Note: the PDK is modified. The flow below ran on ASAP7 with modified .lib files, in which the cells' delays, pin capacitances and power were randomly rescaled. The results are therefore not those of the original ASAP7. The other PDK files (.lef, .gds, wire RC) are unchanged.

===== config.mk =====
export PLATFORM = asap7
export DESIGN_NAME = fdct_zigzag_reorder_buf_flat
export DESIGN_NICKNAME = d
export VERILOG_FILES = /design/src/rtl/fdct_zigzag_reorder_buf_if.sv /design/src/rtl/fdct_zigzag_reorder_buf.sv /design/src/flat_wrapper.sv
export SDC_FILE = /design/constraint.sdc
export NUM_CORES = 2
export LEC_CHECK = 0
export ABC_CLOCK_PERIOD_IN_PS = 1314
export BUFFER_PORTS_ARGS = -buffer_cell BUFx2_ASAP7_75t_R
export CAP_MARGIN = 20
export CORE_MARGIN = 0.75
export CORE_UTILIZATION = 50
export CORNER = TC
export CTS_BUF_LIST = BUFx8_ASAP7_75t_R
export CTS_CLUSTER_SIZE = 20
export DETAILED_ROUTE_END_ITERATION = 16
export GPL_TIMING_DRIVEN = 1
export PLACE_DENSITY = 0.68
export SETUP_SLACK_MARGIN = 50.0
export SKIP_CTS_REPAIR_TIMING = 1
export SYNTH_ARGS = -nofsm -noshare
export SYNTH_HDL_FRONTEND = slang
export SYNTH_SLANG_ARGS = --single-unit
export TC_NLDM_LIB_FILES = /design/modified/asap7sc7p5t_AO_RVT_TT_nldm_211120.lib /design/modified/asap7sc7p5t_INVBUF_RVT_TT_nldm_220122.lib /design/modified/asap7sc7p5t_OA_RVT_TT_nldm_211120.lib /design/modified/asap7sc7p5t_SIMPLE_RVT_TT_nldm_211120.lib /design/modified/asap7sc7p5t_SEQ_RVT_TT_nldm_220123.lib

===== constraint.sdc =====
# times in ps, capacitances in fF
create_clock -name clk -period 1314 [get_ports clk]
set_clock_uncertainty 10 [all_clocks]
set_input_delay 65.7 -clock clk [delete_from_list [all_inputs] [get_ports clk]]
set_output_delay 65.7 -clock clk [all_outputs]
set_load 1 [all_outputs]

===== src/rtl/fdct_zigzag_reorder_buf_if.sv =====
// Coefficient stream bundle for fdct_zigzag_reorder_buf: row-major input side, zigzag output side.
// dout_sob exists only when ZZ_SOB_EN is defined.
interface fdct_zigzag_reorder_buf_if #(
    parameter int DW = 12
);
    // Valid/ready: a word moves on a rising edge where valid & ready; valid never waits on ready.
    logic          din_valid;
    logic          din_ready;
    logic [DW-1:0] din;
    logic          dout_valid;
    logic          dout_ready;
    logic [DW-1:0] dout;
`ifdef ZZ_SOB_EN
    logic          dout_sob;

    modport master (
        output din_valid, din, dout_ready,
        input  din_ready, dout_valid, dout, dout_sob
    );
    modport slave (
        input  din_valid, din, dout_ready,
        output din_ready, dout_valid, dout, dout_sob
    );
`else
    modport master (
        output din_valid, din, dout_ready,
        input  din_ready, dout_valid, dout
    );
    modport slave (
        input  din_valid, din, dout_ready,
        output din_ready, dout_valid, dout
    );
`endif
endinterface


===== src/rtl/fdct_zigzag_reorder_buf.sv =====
// Ping-pong 2x64 coefficient buffer: fills row-major, drains in JPEG zigzag order.
// Optional start-of-block marker on dout_sob when ZZ_SOB_EN is defined.
module fdct_zigzag_reorder_buf #(
    parameter int DW   = 12,
    parameter int NBLK = 64
) (
    input  logic                           clk,
    input  logic                           rst,
    input  logic                           ena,
    fdct_zigzag_reorder_buf_if.slave       bus
);
    if (NBLK != 64) begin : g_nblk_chk
        $error("fdct_zigzag_reorder_buf: NBLK must be 64");
    end

    localparam logic [5:0] ZZ [64] = '{
        6'd0,  6'd1,  6'd8,  6'd16, 6'd9,  6'd2,  6'd3,  6'd10,
        6'd17, 6'd24, 6'd32, 6'd25, 6'd18, 6'd11, 6'd4,  6'd5,
        6'd12, 6'd19, 6'd26, 6'd33, 6'd40, 6'd48, 6'd41, 6'd34,
        6'd27, 6'd20, 6'd13, 6'd6,  6'd7,  6'd14, 6'd21, 6'd28,
        6'd35, 6'd42, 6'd49, 6'd56, 6'd57, 6'd50, 6'd43, 6'd36,
        6'd29, 6'd22, 6'd15, 6'd23, 6'd30, 6'd37, 6'd44, 6'd51,
        6'd58, 6'd59, 6'd52, 6'd45, 6'd38, 6'd31, 6'd39, 6'd46,
        6'd53, 6'd60, 6'd61, 6'd54, 6'd47, 6'd55, 6'd62, 6'd63
    };

    logic [DW-1:0] mem [128];
    logic [1:0]    full, full_nxt;
    logic          wr_bank, rd_bank;
    logic [5:0]    wr_idx, rd_idx;
    logic [DW-1:0] dout_hold;
    logic [DW-1:0] rd_data;
    logic          din_ready_i, dout_valid_i;
    logic          wr_fire, rd_fire;

    assign din_ready_i  = ~rst & ena & ~full[wr_bank];
    assign dout_valid_i = ~rst & ena & full[rd_bank];
    assign wr_fire      = bus.din_valid & din_ready_i;
    assign rd_fire      = dout_valid_i & bus.dout_ready;
    assign rd_data      = mem[{rd_bank, ZZ[rd_idx]}];

    assign bus.din_ready  = din_ready_i;
    assign bus.dout_valid = dout_valid_i;
    // When nothing is presented the last shown coefficient is replayed, so dout is never X.
    assign bus.dout       = dout_valid_i ? rd_data : dout_hold;

`ifdef ZZ_SOB_EN
    assign bus.dout_sob   = dout_valid_i & (rd_idx == 6'd0);
`endif

    // Write and read never touch the same bank's flag: a bank is written only while empty, read only while full.
    always_comb begin
        full_nxt = full;
        if (wr_fire && wr_idx == 6'd63) full_nxt[wr_bank] = 1'b1;
        if (rd_fire && rd_idx == 6'd63) full_nxt[rd_bank] = 1'b0;
    end

    always_ff @(posedge clk or posedge rst) begin
        if (rst) begin
            full      <= 2'b00;
            wr_bank   <= 1'b0;
            rd_bank   <= 1'b0;
            wr_idx    <= 6'd0;
            rd_idx    <= 6'd0;
            dout_hold <= '0;
        end else begin
            full <= full_nxt;
            if (wr_fire) begin
                wr_idx <= wr_idx + 6'd1;
                if (wr_idx == 6'd63) wr_bank <= ~wr_bank;
            end
            if (rd_fire) begin
                rd_idx <= rd_idx + 6'd1;
                if (rd_idx == 6'd63) rd_bank <= ~rd_bank;
            end
            if (dout_valid_i) dout_hold <= rd_data;
        end
    end

    always_ff @(posedge clk) begin
        if (wr_fire) mem[{wr_bank, wr_idx}] <= bus.din;
    end
endmodule

===== src/flat_wrapper.sv =====
// flat-port wrapper written by rule: the top's interface ports become plain ports
module fdct_zigzag_reorder_buf_flat 
#(
    parameter int DW   = 12,
    parameter int NBLK = 64
)
  (clk, rst, ena, bus_din_valid, bus_din, bus_dout_ready, bus_din_ready, bus_dout_valid, bus_dout);
  fdct_zigzag_reorder_buf_if #(.DW(DW)) bus_i ();
  input  logic clk;
  input  logic rst;
  input  logic ena;
  input wire logic [$bits(bus_i.din_valid)-1:0] bus_din_valid;
  input wire logic [$bits(bus_i.din)-1:0] bus_din;
  input wire logic [$bits(bus_i.dout_ready)-1:0] bus_dout_ready;
  output wire logic [$bits(bus_i.din_ready)-1:0] bus_din_ready;
  output wire logic [$bits(bus_i.dout_valid)-1:0] bus_dout_valid;
  output wire logic [$bits(bus_i.dout)-1:0] bus_dout;
  assign bus_i.din_valid = bus_din_valid;
  assign bus_i.din = bus_din;
  assign bus_i.dout_ready = bus_dout_ready;
  assign bus_din_ready = bus_i.din_ready;
  assign bus_dout_valid = bus_i.dout_valid;
  assign bus_dout = bus_i.dout;
  fdct_zigzag_reorder_buf #(.DW(DW), .NBLK(NBLK)) u_core (.clk(clk), .rst(rst), .ena(ena), .bus(bus_i));
endmodule

===== asap7_excerpts/config.mk =====
# Some lines of asap7/config.mk
# The design's config.mk overrides what is set with ?=.
export DONT_USE_CELLS          = *x1p*_ASAP7* *xp*_ASAP7*
export DONT_USE_CELLS          += SDF* ICG*
export IO_PLACER_H             ?= M4
export IO_PLACER_V             ?= M5
export MIN_ROUTING_LAYER       ?= M2
export MIN_CLK_ROUTING_LAYER   ?= M4
export MAX_ROUTING_LAYER       ?= M7

===== asap7_excerpts/tech.lef =====
# Some lines of asap7/lef/asap7_tech_1x_201209.lef
LAYER M2
  TYPE ROUTING ;
  DIRECTION HORIZONTAL ;
  WIDTH 0.018 ;
  PITCH 0.045 0.036 ;
END M2
LAYER M3
  TYPE ROUTING ;
  DIRECTION VERTICAL ;
  PITCH 0.036 ;
  WIDTH 0.018 ;
END M3
LAYER M4
  TYPE ROUTING ;
  DIRECTION HORIZONTAL ;
  PITCH 0.048 ;
  WIDTH 0.024 ;
END M4
LAYER M5
  TYPE ROUTING ;
  DIRECTION VERTICAL ;
  PITCH 0.048 ;
  WIDTH 0.024 ;
END M5
LAYER M6
  TYPE ROUTING ;
  DIRECTION HORIZONTAL ;
  PITCH 0.064 ;
  WIDTH 0.032 ;
END M6
LAYER M7
  TYPE ROUTING ;
  DIRECTION VERTICAL ;
  PITCH 0.064 ;
  WIDTH 0.032 ;
  TYPE ROUTING ;
  DIRECTION VERTICAL ;
END M7
# Some lines of asap7/lef/asap7sc7p5t_28_R_1x_220121a.lef
SITE asap7sc7p5t
  CLASS CORE ;
  SIZE 0.054 BY 0.270 ;
END asap7sc7p5t

===== asap7_excerpts/setRC.tcl =====
# Some lines of asap7/setRC.tcl
# Resistance in kohm and capacitance in fF, per um of wire. Final timing uses extracted values instead.
set_layer_rc -layer M2 -resistance 4.62311E-02 -capacitance 1.84542E-01
set_layer_rc -layer M3 -resistance 3.63251E-02 -capacitance 1.53955E-01
set_layer_rc -layer M4 -resistance 2.03083E-02 -capacitance 1.89434E-01
set_layer_rc -layer M5 -resistance 1.93005E-02 -capacitance 1.71593E-01
set_layer_rc -layer M6 -resistance 1.18619E-02 -capacitance 1.76146E-01
set_layer_rc -layer M7 -resistance 1.25311E-02 -capacitance 1.47030E-01
set_wire_rc -signal -resistance 3.23151E-02 -capacitance 1.73323E-01
set_wire_rc -clock -resistance 5.13971E-02 -capacitance 1.44549E-01

===== asap7_excerpts/modified/cells.lib =====
/* Modified .lib (not the original ASAP7 values) */
/* An excerpt, not the whole library; the values are the modified ones that the flow read. Cells:
   for some kinds of gate, the type with the most instances after synthesis. It also covers part of
   the worst setup path after layout. Some of that path's arcs have their delay table, with only the
   index points near the path's slews and loads. Where several tables fit an arc's edges, the
   slowest sets its delay; tables that set no delay on this path are left out. Further tables are
   examples, with their first few index points only. Units and nominal conditions, the same in each
   file, are given once. Other cells, attributes and tables are omitted. */
/* /design/modified/asap7sc7p5t_AO_RVT_TT_nldm_211120.lib (modified) */
library (asap7sc7p5t_AO_RVT_TT_nldm_211120) {
  delay_model : table_lookup;
  capacitive_load_unit (1,ff);
  leakage_power_unit : "1pW";
  time_unit : "1ps";
  voltage_unit : "1V";
  nom_voltage : 0.7;
  lu_table_template (delay_template_7x7_x1) {
    variable_1 : input_net_transition;
    variable_2 : total_output_net_capacitance;
  }
  power_lut_template (power_template_7x7_x1) {
    variable_1 : input_transition_time;
    variable_2 : total_output_net_capacitance;
  }
  cell (AO21x1_ASAP7_75t_R) {
    area : 0.08748;
    leakage_power () {
      value : 246.306;
    }
    pin (Y) {
      direction : output;
      function : "(A1 * A2) + (B)";
      internal_power () {
        related_pin : "B";
        when : "(!A1 * !A2)";
        rise_power (power_template_7x7_x1) {
          index_1 ("5, 10");
          index_2 ("0.72, 1.44");
          values ( \
            "0.114211, 0.118792", \
            "0.109511, 0.113833" \
          );
        }
      }
    }
    pin (A1) {
      direction : input;
      capacitance : 0.700592;
    }
    pin (A2) {
      direction : input;
      capacitance : 0.718225;
    }
    pin (B) {
      direction : input;
      capacitance : 0.719129;
    }
  }
  cell (AOI211x1_ASAP7_75t_R) {
    area : 0.17496;
    pin (Y) {
      direction : output;
      function : "(!A1 * !B * !C) + (!A2 * !B * !C)";
      timing () {
        related_pin : "B";
        timing_sense : negative_unate;
        timing_type : combinational;
        when : "(!A1 * A2 * !C)";
        cell_rise (delay_template_7x7_x1) {
          index_1 ("20, 40, 80");
          index_2 ("1.44, 2.88, 5.76");
          values ( \
            "35.0857, 49.1504, 77.0167", \
            "42.3637, 57.6003, 85.6241", \
            "52.8533, 71.1752, 102.456" \
          );
        }
      }
    }
    pin (A1) {
      direction : input;
      capacitance : 1.0349;
    }
    pin (A2) {
      direction : input;
      capacitance : 1.14037;
    }
    pin (B) {
      direction : input;
      capacitance : 1.10965;
    }
    pin (C) {
      direction : input;
      capacitance : 1.21488;
    }
  }
}
/* /design/modified/asap7sc7p5t_INVBUF_RVT_TT_nldm_220122.lib (modified) */
library (asap7sc7p5t_INVBUF_RVT_TT_nldm_211120) {
  lu_table_template (delay_template_7x7_x1) {
    variable_1 : input_net_transition;
    variable_2 : total_output_net_capacitance;
  }
  cell (BUFx2_ASAP7_75t_R) {
    area : 0.0729;
    leakage_power () {
      value : 147.34;
    }
    pin (Y) {
      direction : output;
      function : "A";
    }
    pin (A) {
      direction : input;
      capacitance : 0.523593;
    }
  }
  cell (BUFx4_ASAP7_75t_R) {
    area : 0.10206;
    pin (Y) {
      direction : output;
      function : "A";
      timing () {
        related_pin : "A";
        timing_sense : positive_unate;
        timing_type : combinational;
        cell_fall (delay_template_7x7_x1) {
          index_1 ("80, 160, 320");
          index_2 ("5.76, 11.52, 23.04");
          values ( \
            "81.1478, 90.2507, 105.606", \
            "106.199, 116.003, 132.063", \
            "139.94, 150.882, 168.026" \
          );
        }
      }
    }
    pin (A) {
      direction : input;
      capacitance : 0.527976;
    }
  }
  cell (INVx1_ASAP7_75t_R) {
    area : 0.04374;
    leakage_power () {
      value : 91.5743;
    }
    pin (Y) {
      direction : output;
      function : "!A";
      timing () {
        related_pin : "A";
        timing_sense : negative_unate;
        timing_type : combinational;
        cell_rise (delay_template_7x7_x1) {
          index_1 ("5, 10");
          index_2 ("0.72, 1.44");
          values ( \
            "7.66694, 10.9238", \
            "9.65629, 12.8936" \
          );
        }
      }
    }
    pin (A) {
      direction : input;
      capacitance : 0.731515;
    }
  }
}
/* /design/modified/asap7sc7p5t_OA_RVT_TT_nldm_211120.lib (modified) */
library (asap7sc7p5t_OA_RVT_TT_nldm_211120) {
  lu_table_template (delay_template_7x7_x1) {
    variable_1 : input_net_transition;
    variable_2 : total_output_net_capacitance;
  }
  cell (OA211x2_ASAP7_75t_R) {
    area : 0.11664;
    leakage_power () {
      value : 248.76;
    }
    pin (Y) {
      direction : output;
      function : "(A1 * B * C) + (A2 * B * C)";
      timing () {
        related_pin : "A2";
        timing_sense : positive_unate;
        timing_type : combinational;
        cell_rise (delay_template_7x7_x1) {
          index_1 ("10, 20, 40");
          index_2 ("1.44, 2.88, 5.76");
          values ( \
            "37.9905, 43.8248, 53.5501", \
            "42.2867, 48.1649, 57.8798", \
            "50.2076, 56.0069, 65.7462" \
          );
        }
      }
    }
    pin (A1) {
      direction : input;
      capacitance : 0.595472;
    }
    pin (A2) {
      direction : input;
      capacitance : 0.630628;
    }
    pin (B) {
      direction : input;
      capacitance : 0.480451;
    }
    pin (C) {
      direction : input;
      capacitance : 0.493434;
    }
  }
}
/* /design/modified/asap7sc7p5t_SIMPLE_RVT_TT_nldm_211120.lib (modified) */
library (asap7sc7p5t_SIMPLE_RVT_TT_nldm_211120) {
  lu_table_template (delay_template_7x7_x1) {
    variable_1 : input_net_transition;
    variable_2 : total_output_net_capacitance;
  }
  power_lut_template (power_template_7x7_x1) {
    variable_1 : input_transition_time;
    variable_2 : total_output_net_capacitance;
  }
  cell (AND2x2_ASAP7_75t_R) {
    area : 0.08748;
    leakage_power () {
      value : 173.752;
    }
    pin (Y) {
      direction : output;
      function : "(A * B)";
    }
    pin (A) {
      direction : input;
      capacitance : 0.584824;
    }
    pin (B) {
      direction : input;
      capacitance : 0.63685;
    }
  }
  cell (AND3x1_ASAP7_75t_R) {
    area : 0.08748;
    pin (Y) {
      direction : output;
      function : "(A * B * C)";
      timing () {
        related_pin : "C";
        timing_sense : positive_unate;
        timing_type : combinational;
        cell_fall (delay_template_7x7_x1) {
          index_1 ("10, 20, 40, 80");
          index_2 ("0.72, 1.44");
          values ( \
            "20.9836, 24.2941", \
            "25.2053, 28.5061", \
            "31.9524, 35.393", \
            "41.2562, 44.8741" \
          );
        }
      }
    }
    pin (A) {
      direction : input;
      capacitance : 0.713604;
    }
    pin (B) {
      direction : input;
      capacitance : 0.669148;
    }
    pin (C) {
      direction : input;
      capacitance : 0.668271;
    }
  }
  cell (NAND2x1_ASAP7_75t_R) {
    area : 0.08748;
    leakage_power () {
      value : 176.085;
    }
    pin (Y) {
      direction : output;
      function : "(!A) + (!B)";
      timing () {
        related_pin : "A";
        timing_sense : negative_unate;
        timing_type : combinational;
        cell_rise (delay_template_7x7_x1) {
          index_1 ("5, 10");
          index_2 ("0.72, 1.44");
          values ( \
            "10.5846, 13.6081", \
            "12.3343, 15.4571" \
          );
        }
      }
    }
    pin (A) {
      direction : input;
      capacitance : 1.26743;
    }
    pin (B) {
      direction : input;
      capacitance : 1.26762;
    }
  }
  cell (NOR2x1_ASAP7_75t_R) {
    area : 0.08748;
    leakage_power () {
      value : 115.709;
    }
    pin (Y) {
      direction : output;
      function : "(!A * !B)";
      internal_power () {
        related_pin : "B";
        rise_power (power_template_7x7_x1) {
          index_1 ("5, 10, 20");
          index_2 ("0.72, 1.44");
          values ( \
            "0.187026, 0.190692", \
            "0.181097, 0.186737", \
            "0.177026, 0.180031" \
          );
        }
      }
    }
    pin (A) {
      direction : input;
      capacitance : 1.38188;
    }
    pin (B) {
      direction : input;
      capacitance : 1.40371;
    }
  }
  cell (NOR2x2_ASAP7_75t_R) {
    area : 0.1458;
    pin (Y) {
      direction : output;
      function : "(!A * !B)";
      timing () {
        related_pin : "B";
        timing_sense : negative_unate;
        timing_type : combinational;
        cell_fall (delay_template_7x7_x1) {
          index_1 ("20, 40");
          index_2 ("2.88, 5.76");
          values ( \
            "23.3142, 31.2259", \
            "30.7967, 41.0948" \
          );
        }
      }
    }
    pin (A) {
      direction : input;
      capacitance : 2.66449;
    }
    pin (B) {
      direction : input;
      capacitance : 2.83015;
    }
  }
  cell (OR2x2_ASAP7_75t_R) {
    area : 0.08748;
    leakage_power () {
      value : 184.729;
    }
    pin (Y) {
      direction : output;
      function : "(A) + (B)";
    }
    pin (A) {
      direction : input;
      capacitance : 0.724605;
    }
    pin (B) {
      direction : input;
      capacitance : 0.744693;
    }
  }
  cell (OR5x2_ASAP7_75t_R) {
    area : 0.13122;
    pin (Y) {
      direction : output;
      function : "(A) + (B) + (C) + (D) + (E)";
      timing () {
        related_pin : "B";
        timing_sense : positive_unate;
        timing_type : combinational;
        cell_fall (delay_template_7x7_x1) {
          index_1 ("20, 40, 80");
          index_2 ("2.88, 5.76, 11.52");
          values ( \
            "100.236, 114.069, 136.083", \
            "107.652, 121.497, 143.514", \
            "122.818, 136.888, 158.838" \
          );
        }
      }
    }
    pin (A) {
      direction : input;
      capacitance : 0.73946;
    }
    pin (B) {
      direction : input;
      capacitance : 0.671354;
    }
    pin (C) {
      direction : input;
      capacitance : 0.668717;
    }
    pin (D) {
      direction : input;
      capacitance : 0.670887;
    }
    pin (E) {
      direction : input;
      capacitance : 0.723856;
    }
  }
  cell (TIEHIx1_ASAP7_75t_R) {
    area : 0.04374;
    leakage_power () {
      value : 1.58707;
    }
    pin (H) {
      direction : output;
      function : "1";
    }
  }
  cell (XNOR2x2_ASAP7_75t_R) {
    area : 0.16038;
    leakage_power () {
      value : 499.093;
    }
    pin (Y) {
      direction : output;
      function : "(A * B) + (!A * !B)";
      timing () {
        related_pin : "A";
        timing_sense : positive_unate;
        timing_type : combinational;
        when : "B";
        cell_rise (delay_template_7x7_x1) {
          index_1 ("5, 10");
          index_2 ("1.44, 2.88");
          values ( \
            "23.4613, 27.4207", \
            "24.6983, 28.6572" \
          );
        }
      }
    }
    pin (A) {
      direction : input;
      capacitance : 0.914296;
    }
    pin (B) {
      direction : input;
      capacitance : 0.883927;
    }
  }
}
/* /design/modified/asap7sc7p5t_SEQ_RVT_TT_nldm_220123.lib (modified) */
library (asap7sc7p5t_SEQ_RVT_TT_nldm_220123) {
  lu_table_template (delay_template_7x7) {
    variable_1 : input_net_transition;
    variable_2 : total_output_net_capacitance;
  }
  power_lut_template (passive_power_template_7x1) {
    variable_1 : input_transition_time;
  }
  cell (DFFASRHQNx1_ASAP7_75t_R) {
    area : 0.37908;
    pin (QN) {
      direction : output;
      function : "IQN";
      timing () {
        related_pin : "CLK";
        timing_sense : non_unate;
        timing_type : rising_edge;
        cell_rise (delay_template_7x7) {
          index_1 ("10, 20, 40");
          index_2 ("5.76, 11.52");
          values ( \
            "89.7306, 116.68", \
            "93.4587, 120.431", \
            "99.6504, 126.596" \
          );
        }
      }
    }
    pin (CLK) {
      direction : input;
      capacitance : 0.523076;
    }
    pin (D) {
      direction : input;
      capacitance : 0.634697;
    }
    pin (RESETN) {
      direction : input;
      capacitance : 0.835963;
    }
    pin (SETN) {
      direction : input;
      capacitance : 1.21978;
    }
    ff (IQN,IQNN) {
      clear : "!SETN";
      clocked_on : "CLK";
      next_state : "!D";
      preset : "!RESETN";
    }
  }
  cell (DFFHQNx1_ASAP7_75t_R) {
    area : 0.2916;
    leakage_power () {
      value : 333.119;
    }
    pin (QN) {
      direction : output;
      function : "IQN";
    }
    pin (CLK) {
      direction : input;
      capacitance : 0.536452;
      internal_power () {
        when : "(!D * !QN)";
        fall_power (passive_power_template_7x1) {
          index_1 ("5, 10, 20");
          values ( \
            "0.631221, 0.627446, 0.620957" \
          );
        }
      }
    }
    pin (D) {
      direction : input;
      capacitance : 0.631469;
    }
    ff (IQN,IQNN) {
      clocked_on : "CLK";
      next_state : "!D";
    }
  }
}

# results with the modified .lib
== Word level (Yosys, flattened, before mapping) ==
Memories as Yosys holds them, arrays and structs flattened.
Cells that the tools add are included.
Cells by class
  add/subtract/negate cells: 2
  magnitude comparators: 5
  eq/ne operators: 2
  muxes and demuxes: 15
  bitwise gates (word level): 13
  reduce and logical (&&, ||, !) cells: 6
Operators with widths (number)
  6-bit by 1-bit adder with 6-bit output, second input constant: 2
  6-bit == test, second input constant: 2
  12-bit 2-to-1 mux: 1
  6-bit 2-to-1 mux: 2
  1-bit 2-to-1 mux: 8
  7-bit >= comparator, second input constant: 1
  6-bit NOT with 7-bit output: 1
  1-bit AND: 5
  1-bit logical AND: 4
  1-bit by 2-bit less-than comparator with 1-bit output, second input constant: 2
  2-bit 2-to-1 mux: 2
  1-bit NOT: 4
  2-bit AND reduction: 2
  2-bit AND: 1
  1-bit demux with 1-bit select: 2
  1-bit >= comparator, second input constant: 2
  2-bit NOT: 1
  2-bit bitwise OR: 1
Storage, ports and cells
  bits in registers: 28
  bits in writable memories: 1536
  ROM bits: 384
  output and inout port bits: 14
  memories: 2
Memory list
  u_core.mem: depth 128, bits a word 12, rd ports 1, clocked after Yosys merged registers in 0, write ports 1, line fdct_zigzag_reorder_buf.sv:27  | logic [DW-1:0] mem [128];
  (no name shown): depth 64, bits a word 6, rd ports 1, clocked after Yosys merged registers in 0, write ports 0, line fdct_zigzag_reorder_buf.sv:40  | assign rd_data = mem[{rd_bank, ZZ[rd_idx]}];

== Logic depth before layout (Yosys ltp) ==
  depth after elaboration: 9
  depth in mapped cells: 16

== Worst setup path before layout ==
No wires, ideal clock.
  path kind: register -> output
  start: register u_core.rd_idx[4]
  end: output port bus_dout[11]
  arrival: 768.5 ps
  data required time: 1238.3 ps
  setup slack: 469.8 ps
  stages on the path, launching flop included: 15
  buffers on the path: 4
  cells stage by stage: DFFASRHQNx1 INVx1 BUFx2 OR4x1 AND4x1 AND5x2 BUFx3 BUFx2 BUFx2 AO21x1 OAI22x1 OR3x1 AND3x1 OR4x1 OA211x2
On the way
  cells in the longest elaborated chain, start to end: 6
Ends and longest elaborated chain
  from (decl): line fdct_zigzag_reorder_buf.sv:30  | logic [5:0] wr_idx, rd_idx;
  from (signal assigned): line fdct_zigzag_reorder_buf.sv:73  | rd_idx <= rd_idx + 6'd1;
  6-bit NOT with 7-bit output (not written as such): line fdct_zigzag_reorder_buf.sv:40
  memory 64 x 6 bit
  6-bit 2-to-1 mux (not written as such) (2 in series): line fdct_zigzag_reorder_buf.sv:40
  memory 128 x 12 bit
  12-bit 2-to-1 mux: line fdct_zigzag_reorder_buf.sv:45  | assign bus.dout = dout_valid_i ? rd_data : dout_hold;
  to (decl): line flat_wrapper.sv:17  | output wire logic [$bits(bus_i.dout)-1:0] bus_dout;
Every way passes these cells. The select of a mux whose other input is x is not followed.

== Worst setup path in the final report ==
  start: register u_core.rd_idx[3]
  end: output port bus_dout[6]
The elaborated chain is that of the path after synthesis.

== Use of the excerpt's cells after synthesis ==
Cells by type
  AO21x1: number 2165, area 189.394 um^2
  NOR2x1: number 1545, area 135.157 um^2
  DFFHQNx1: number 1536, area 447.898 um^2
  BUFx2: number 840, area 61.236 um^2
  AND2x2: number 549, area 48.027 um^2
  OA211x2: number 257, area 29.976 um^2
  OR2x2: number 219, area 19.158 um^2
  AND3x1: number 170, area 14.872 um^2
  AOI211x1: number 143, area 25.019 um^2
  NAND2x1: number 76, area 6.648 um^2
  DFFASRHQNx1: number 28, area 10.614 um^2
  INVx1: number 23, area 1.006 um^2
  XNOR2x2: number 13, area 2.085 um^2
  BUFx4: number 3, area 0.306 um^2
  NOR2x2: number 1, area 0.146 um^2
  OR5x2: number 1, area 0.131 um^2
  TIEHIx1: number 1, area 0.044 um^2
  types not in the excerpt (24): number 547, area 64.181 um^2
  all cells: number 8117, area 1055.898 um^2

== Worst setup path after layout, arc by arc ==
With extracted wires. A load is pins plus wire; the timer also models wire resistance, so a delay can differ from the table's value at that load.
Launch
  path kind: register -> output
  clock arrival at the launching flip-flop: 180.4 ps
Arc by arc
  DFFASRHQNx1: pins CLK to QN, transitions rise to rise, input wire delay 0.0 ps, input transition 23.0 ps, fanout 8, load capacitance 9.06 fF, arc delay 109.5 ps, output arrival 289.9 ps
  BUFx3: pins A to Y, transitions rise to rise, input wire delay 0.4 ps, input transition 104.6 ps, fanout 2, load capacitance 3.64 fF, arc delay 58.2 ps, output arrival 348.5 ps
  NOR2x2: pins B to Y, transitions rise to fall, input wire delay 0.2 ps, input transition 26.2 ps, fanout 3, load capacitance 3.11 fF, arc delay 26.2 ps, output arrival 374.9 ps
  AND3x1: pins C to Y, transitions fall to fall, input wire delay 0.4 ps, input transition 29.6 ps, fanout 1, load capacitance 1.11 fF, arc delay 30.2 ps, output arrival 405.5 ps
  OR4x1: pins B to Y, transitions fall to fall, input wire delay 0.1 ps, input transition 15.1 ps, fanout 1, load capacitance 0.93 fF, arc delay 64.0 ps, output arrival 469.6 ps
  OR5x2: pins B to Y, transitions fall to fall, input wire delay 0.1 ps, input transition 26.2 ps, fanout 5, load capacitance 6.05 fF, arc delay 117.3 ps, output arrival 587.0 ps
  BUFx6f: pins A to Y, transitions fall to fall, input wire delay 0.5 ps, input transition 63.9 ps, fanout 79, load capacitance 76.80 fF, arc delay 71.7 ps, output arrival 659.2 ps
  BUFx4: pins A to Y, transitions fall to fall, input wire delay 71.1 ps, input transition 259.8 ps, fanout 10, load capacitance 9.14 fF, arc delay 133.1 ps, output arrival 863.4 ps
  AO21x1: pins A2 to Y, transitions fall to fall, input wire delay 0.5 ps, input transition 49.2 ps, fanout 1, load capacitance 0.76 fF, arc delay 50.1 ps, output arrival 914.1 ps
  AO21x1: pins A2 to Y, transitions fall to fall, input wire delay 0.1 ps, input transition 18.4 ps, fanout 1, load capacitance 0.72 fF, arc delay 38.2 ps, output arrival 952.3 ps
  OA211x2: pins A1 to Y, transitions fall to fall, input wire delay 0.1 ps, input transition 21.4 ps, fanout 1, load capacitance 1.23 fF, arc delay 49.3 ps, output arrival 1001.7 ps
  AOI211x1: pins B to Y, transitions fall to rise, input wire delay 0.1 ps, input transition 27.9 ps, fanout 1, load capacitance 1.47 fF, arc delay 38.2 ps, output arrival 1040.0 ps
  OA33x2: pins A2 to Y, transitions rise to rise, input wire delay 0.3 ps, input transition 82.1 ps, fanout 1, load capacitance 2.17 fF, arc delay 60.4 ps, output arrival 1100.7 ps
  OA211x2: pins A2 to Y, transitions rise to rise, input wire delay 0.5 ps, input transition 25.8 ps, fanout 2, load capacitance 3.96 fF, arc delay 53.3 ps, output arrival 1154.4 ps
  BUFx2: pins A to Y, transitions rise to rise, input wire delay 2.2 ps, input transition 41.2 ps, fanout 1, load capacitance 1.19 fF, arc delay 40.3 ps, output arrival 1197.0 ps
End of the path
  arrival: 1197.1 ps
  data required time: 1238.3 ps
  setup slack: 41.2 ps

# results with the modified .lib
==> impl_metrics.csv <==
group,metric,value,unit
grt,grt_pass1_vias,61100,
routing,ant_nets,0,
critical_path,crit_family,"buffers and inverters",
grt,grtUsageTotal,0.1279,
timing,maxSlewHeadroom,0.05942,
yosys,synth_top_cell_area_share,0.4242,
clocking,cts_buffer_depth,3,
layout,multiInputGateArea,528.0,um^2
run,maxCapViolations,0,
routing,routed_wl,25290,um
yosys,ys_types,41,
placement,gp_congestion,0.5923,
power_and_ir_drop,power,3334,uW
layout,syn2layout_area_growth,3.256,%
power_and_ir_drop,p_per_area,3058,mW/mm^2
placement,hpwl,14880,um
clocking,clock_sinks,1564,
floorplanning,core_area,0.002094,mm^2
critical_path,cp-start-kind,"flop",
floorplanning,die_h,47.45,um
routing,dr_wl_m4,2895,um
critical_path,worstPathArrival,1197,ps
floorplanning,die_area,0.002252,mm^2
placement,io_buffer_count,30,
min_path,holdCritPathClass,"in2reg",
timing,max_freq,785.7,MHz
layout,fill_cells,10120,
yosys,async_flop_share,0.01790,
yosys,synth.most_common_cell,"AO21x1",
layout,regArea,458.5,um^2
critical_path,worst-setup-path-type,"reg2out",
yosys,synthTopCellsByArea,"DFFHQNx1 42%, AO21x1 18%, NOR2x1 13%",
floorplanning,num_rows,169,
critical_path,slowest_delay,133,ps
grt,grt_max_degree,119,
routing,route.m3.wl,11880,um
floorplanning,num_io_pins,31,
yosys,seq_area_frac_synth,0.4342,
power_and_ir_drop,ir_drop,1.470,mV
yosys,netlist.top_cell.by_area,"DFFHQNx1",
clocking,worst_skew_pair.late_latency,182,ps
clocking,cts_max_level,4,
critical_path,critPathRequiredTime,1238,ps
critical_path,critPathMaxFanout,79,
routing,wl_per_cell,3.013,um
routing,via_per_inst,8.511,
critical_path,worst-path-buf-inv,4,
timing,tightest_slew,301.0,ps
yosys,synthFlopType,"DFFHQNx1",
timing,timing.final.crit_period,1273,ps
yosys,synth_seq_cells,1564,
yosys,synthCells,8117,
yosys,synth_commonest_cells,"2165 x AO21x1, 1545 x NOR2x1, 1536 x DFFHQNx1",
timing,slew_viol_final,0,
layout,drive_above_1_share,0.2323,
timing,fin_crit_sh,0.9687,
layout,nNetsFinal,7828,
power_and_ir_drop,p_leak,1.691,uW
critical_path,rrSetupSlack,266,ps
critical_path,crit_path_end_kind,"primary output",
critical_path,crit_path_cell_trace,"BUFx3 > NOR2x2 > AND3x1 > OR4x1 > OR5x2 > BUFx6f > BUFx4 > AO21x1 > AO21x1 > OA211x2 > AOI211x1 > OA33x2 > OA211x2 > BUFx2",
critical_path,cp_slowest_cell,"BUFx4",
timing,finalHoldViolCount,0,
floorplanning,start_util,0.5041,
routing,vias,71430,
clocking,tritoncts,"done",
layout,n_antenna_cell,0,
grt,grt_pass1_wl,36370,um
routing,drtIter0Drc,1927,
timing,rsz0062_at_grt,"yes",
timing,fin_hold_ws,17.79,ps
grt,overflow,0,
timing,setup_viol,0,
yosys,synth_warnings,1,
yosys,synth_area,0.001056,mm^2
timing,tns,0,ps
routing,drc_errors,0,
yosys,postSynthAreaPerCell,0.1301,um^2
clocking,root_buffer,"BUFx8",
clocking,clk_pin_slew,24,ps
status,status,"finished, final reports clean",
clocking,cts-buffers-inserted,197,
routing,wl_m2,9942,um
routing,firstDrtPassIters,4,
floorplanning,die_x,47.45,um
[report_power, final]
part           switching [uW]  internal (uW)
sequential                101           1760
clock                     566            375
combinational             301            228
total                     968           2360
[tightest hold or removal path: stages]
cell,delay (ps)
BUFx2,24
BUFx6f,64
AO21x1,73
[sequential cells by signal, summed over array words and instances (netlist names)]
signal	cells
u_core.rd_bank	1
u_core.dout_hold	12
u_core.wr_bank	1
u_core.rd_idx	6
u_core.wr_idx	6
u_core.mem	1536
u_core.full	2
[path summary, 6_finish.rpt]
kind	startpoint	to	cells past startpoint
setup / recovery	u_core.rd_idx[3]	bus_dout[6]	14
hold / removal	bus_din[2]	u_core.mem[20][2]	3
setup reg to reg	u_core.rd_idx[3]	u_core.dout_hold[6]	14
hold reg to reg	u_core.full[0]	u_core.full[0]	1
max in group asynchronous	rst	u_core.rd_idx[0]	6
min in group asynchronous	rst	u_core.dout_hold[9]	6
[metrics by stage]
step / cells / util / setup WS [ps] / instance area [um^2]
after floorplan: 8144 / - / 469.8 / 1057
after global placement: 7937 / 0.4919 / 135.4 / 1030
after detailed placement: 7937 / 0.4919 / 124.0 / 1030
after CTS: 8294 / 0.5147 / -91.10 / 1078
after global routing: 8392 / 0.5206 / 6.569 / 1090
final: 8392 / 0.5206 / 41.18 / 1090
[layer usage]
layer | part of all wire | GRT usage | vias to the layer above
M7 | 0.000040 | 0 | -
M6 | 0.00024 | 0 | 2
M5 | 0.022 | 0.02222 | 8
M4 | 0.11 | 0.03309 | 441
M3 | 0.47 | 0.2509 | 4450
M2 | 0.39 | 0.3187 | 39640
M1 | - | - | 26880
[cells in the final DEF (no fill, tap or decap), types with 13 or more instances in the layout]
cell type    count
OA21x2          49
AND3x1         170
OAI22x1         85
BUFx8          233
NOR2x1        1543
OR2x2          218
BUFx6f          67
INVx1          122
OA211x2        257
BUFx3          215
AND2x2         546
TIEHIx1         28
NAND2x1         75
XNOR2x2         13
OR3x1          116
DFFHQNx1      1536
OR4x1           19
OAI21x1         41
AOI211x1       143
DFFASRHQNx1     28
AO21x1        2164
BUFx2           66
OA22x2          84
AO32x1          27
[area by class of cell]
| type | instances | share of cell area |
|---|---|---|
| multi-input combinational | 5611 | 0.4842 |
| inverter | 25 | 0.001097 |
| timing repair buffer | 384 | 0.03797 |
| tie | 28 | 0.001123 |
| clock inverter | 125 | 0.006486 |
| clock buffer | 232 | 0.03723 |
| tap | 423 | 0.01131 |
| sequential | 1564 | 0.4205 |
[kinds of logic (layout without fill, tap and decap cells)]
logic type / after synthesis / count (layout) / share of synthesized area
AND/OR/NAND/NOR: 2707 / 2708 / 0.2250
other: 1 / 28 / 0.00004142
buffers and inverters: 942 / 766 / 0.06632
flip-flops: 1564 / 1564 / 0.4342
XOR/XNOR: 13 / 13 / 0.001975
AO/OA/AOI/OAI: 2890 / 2890 / 0.2724
No activity file was read; power rests on OpenSTA's default activity.
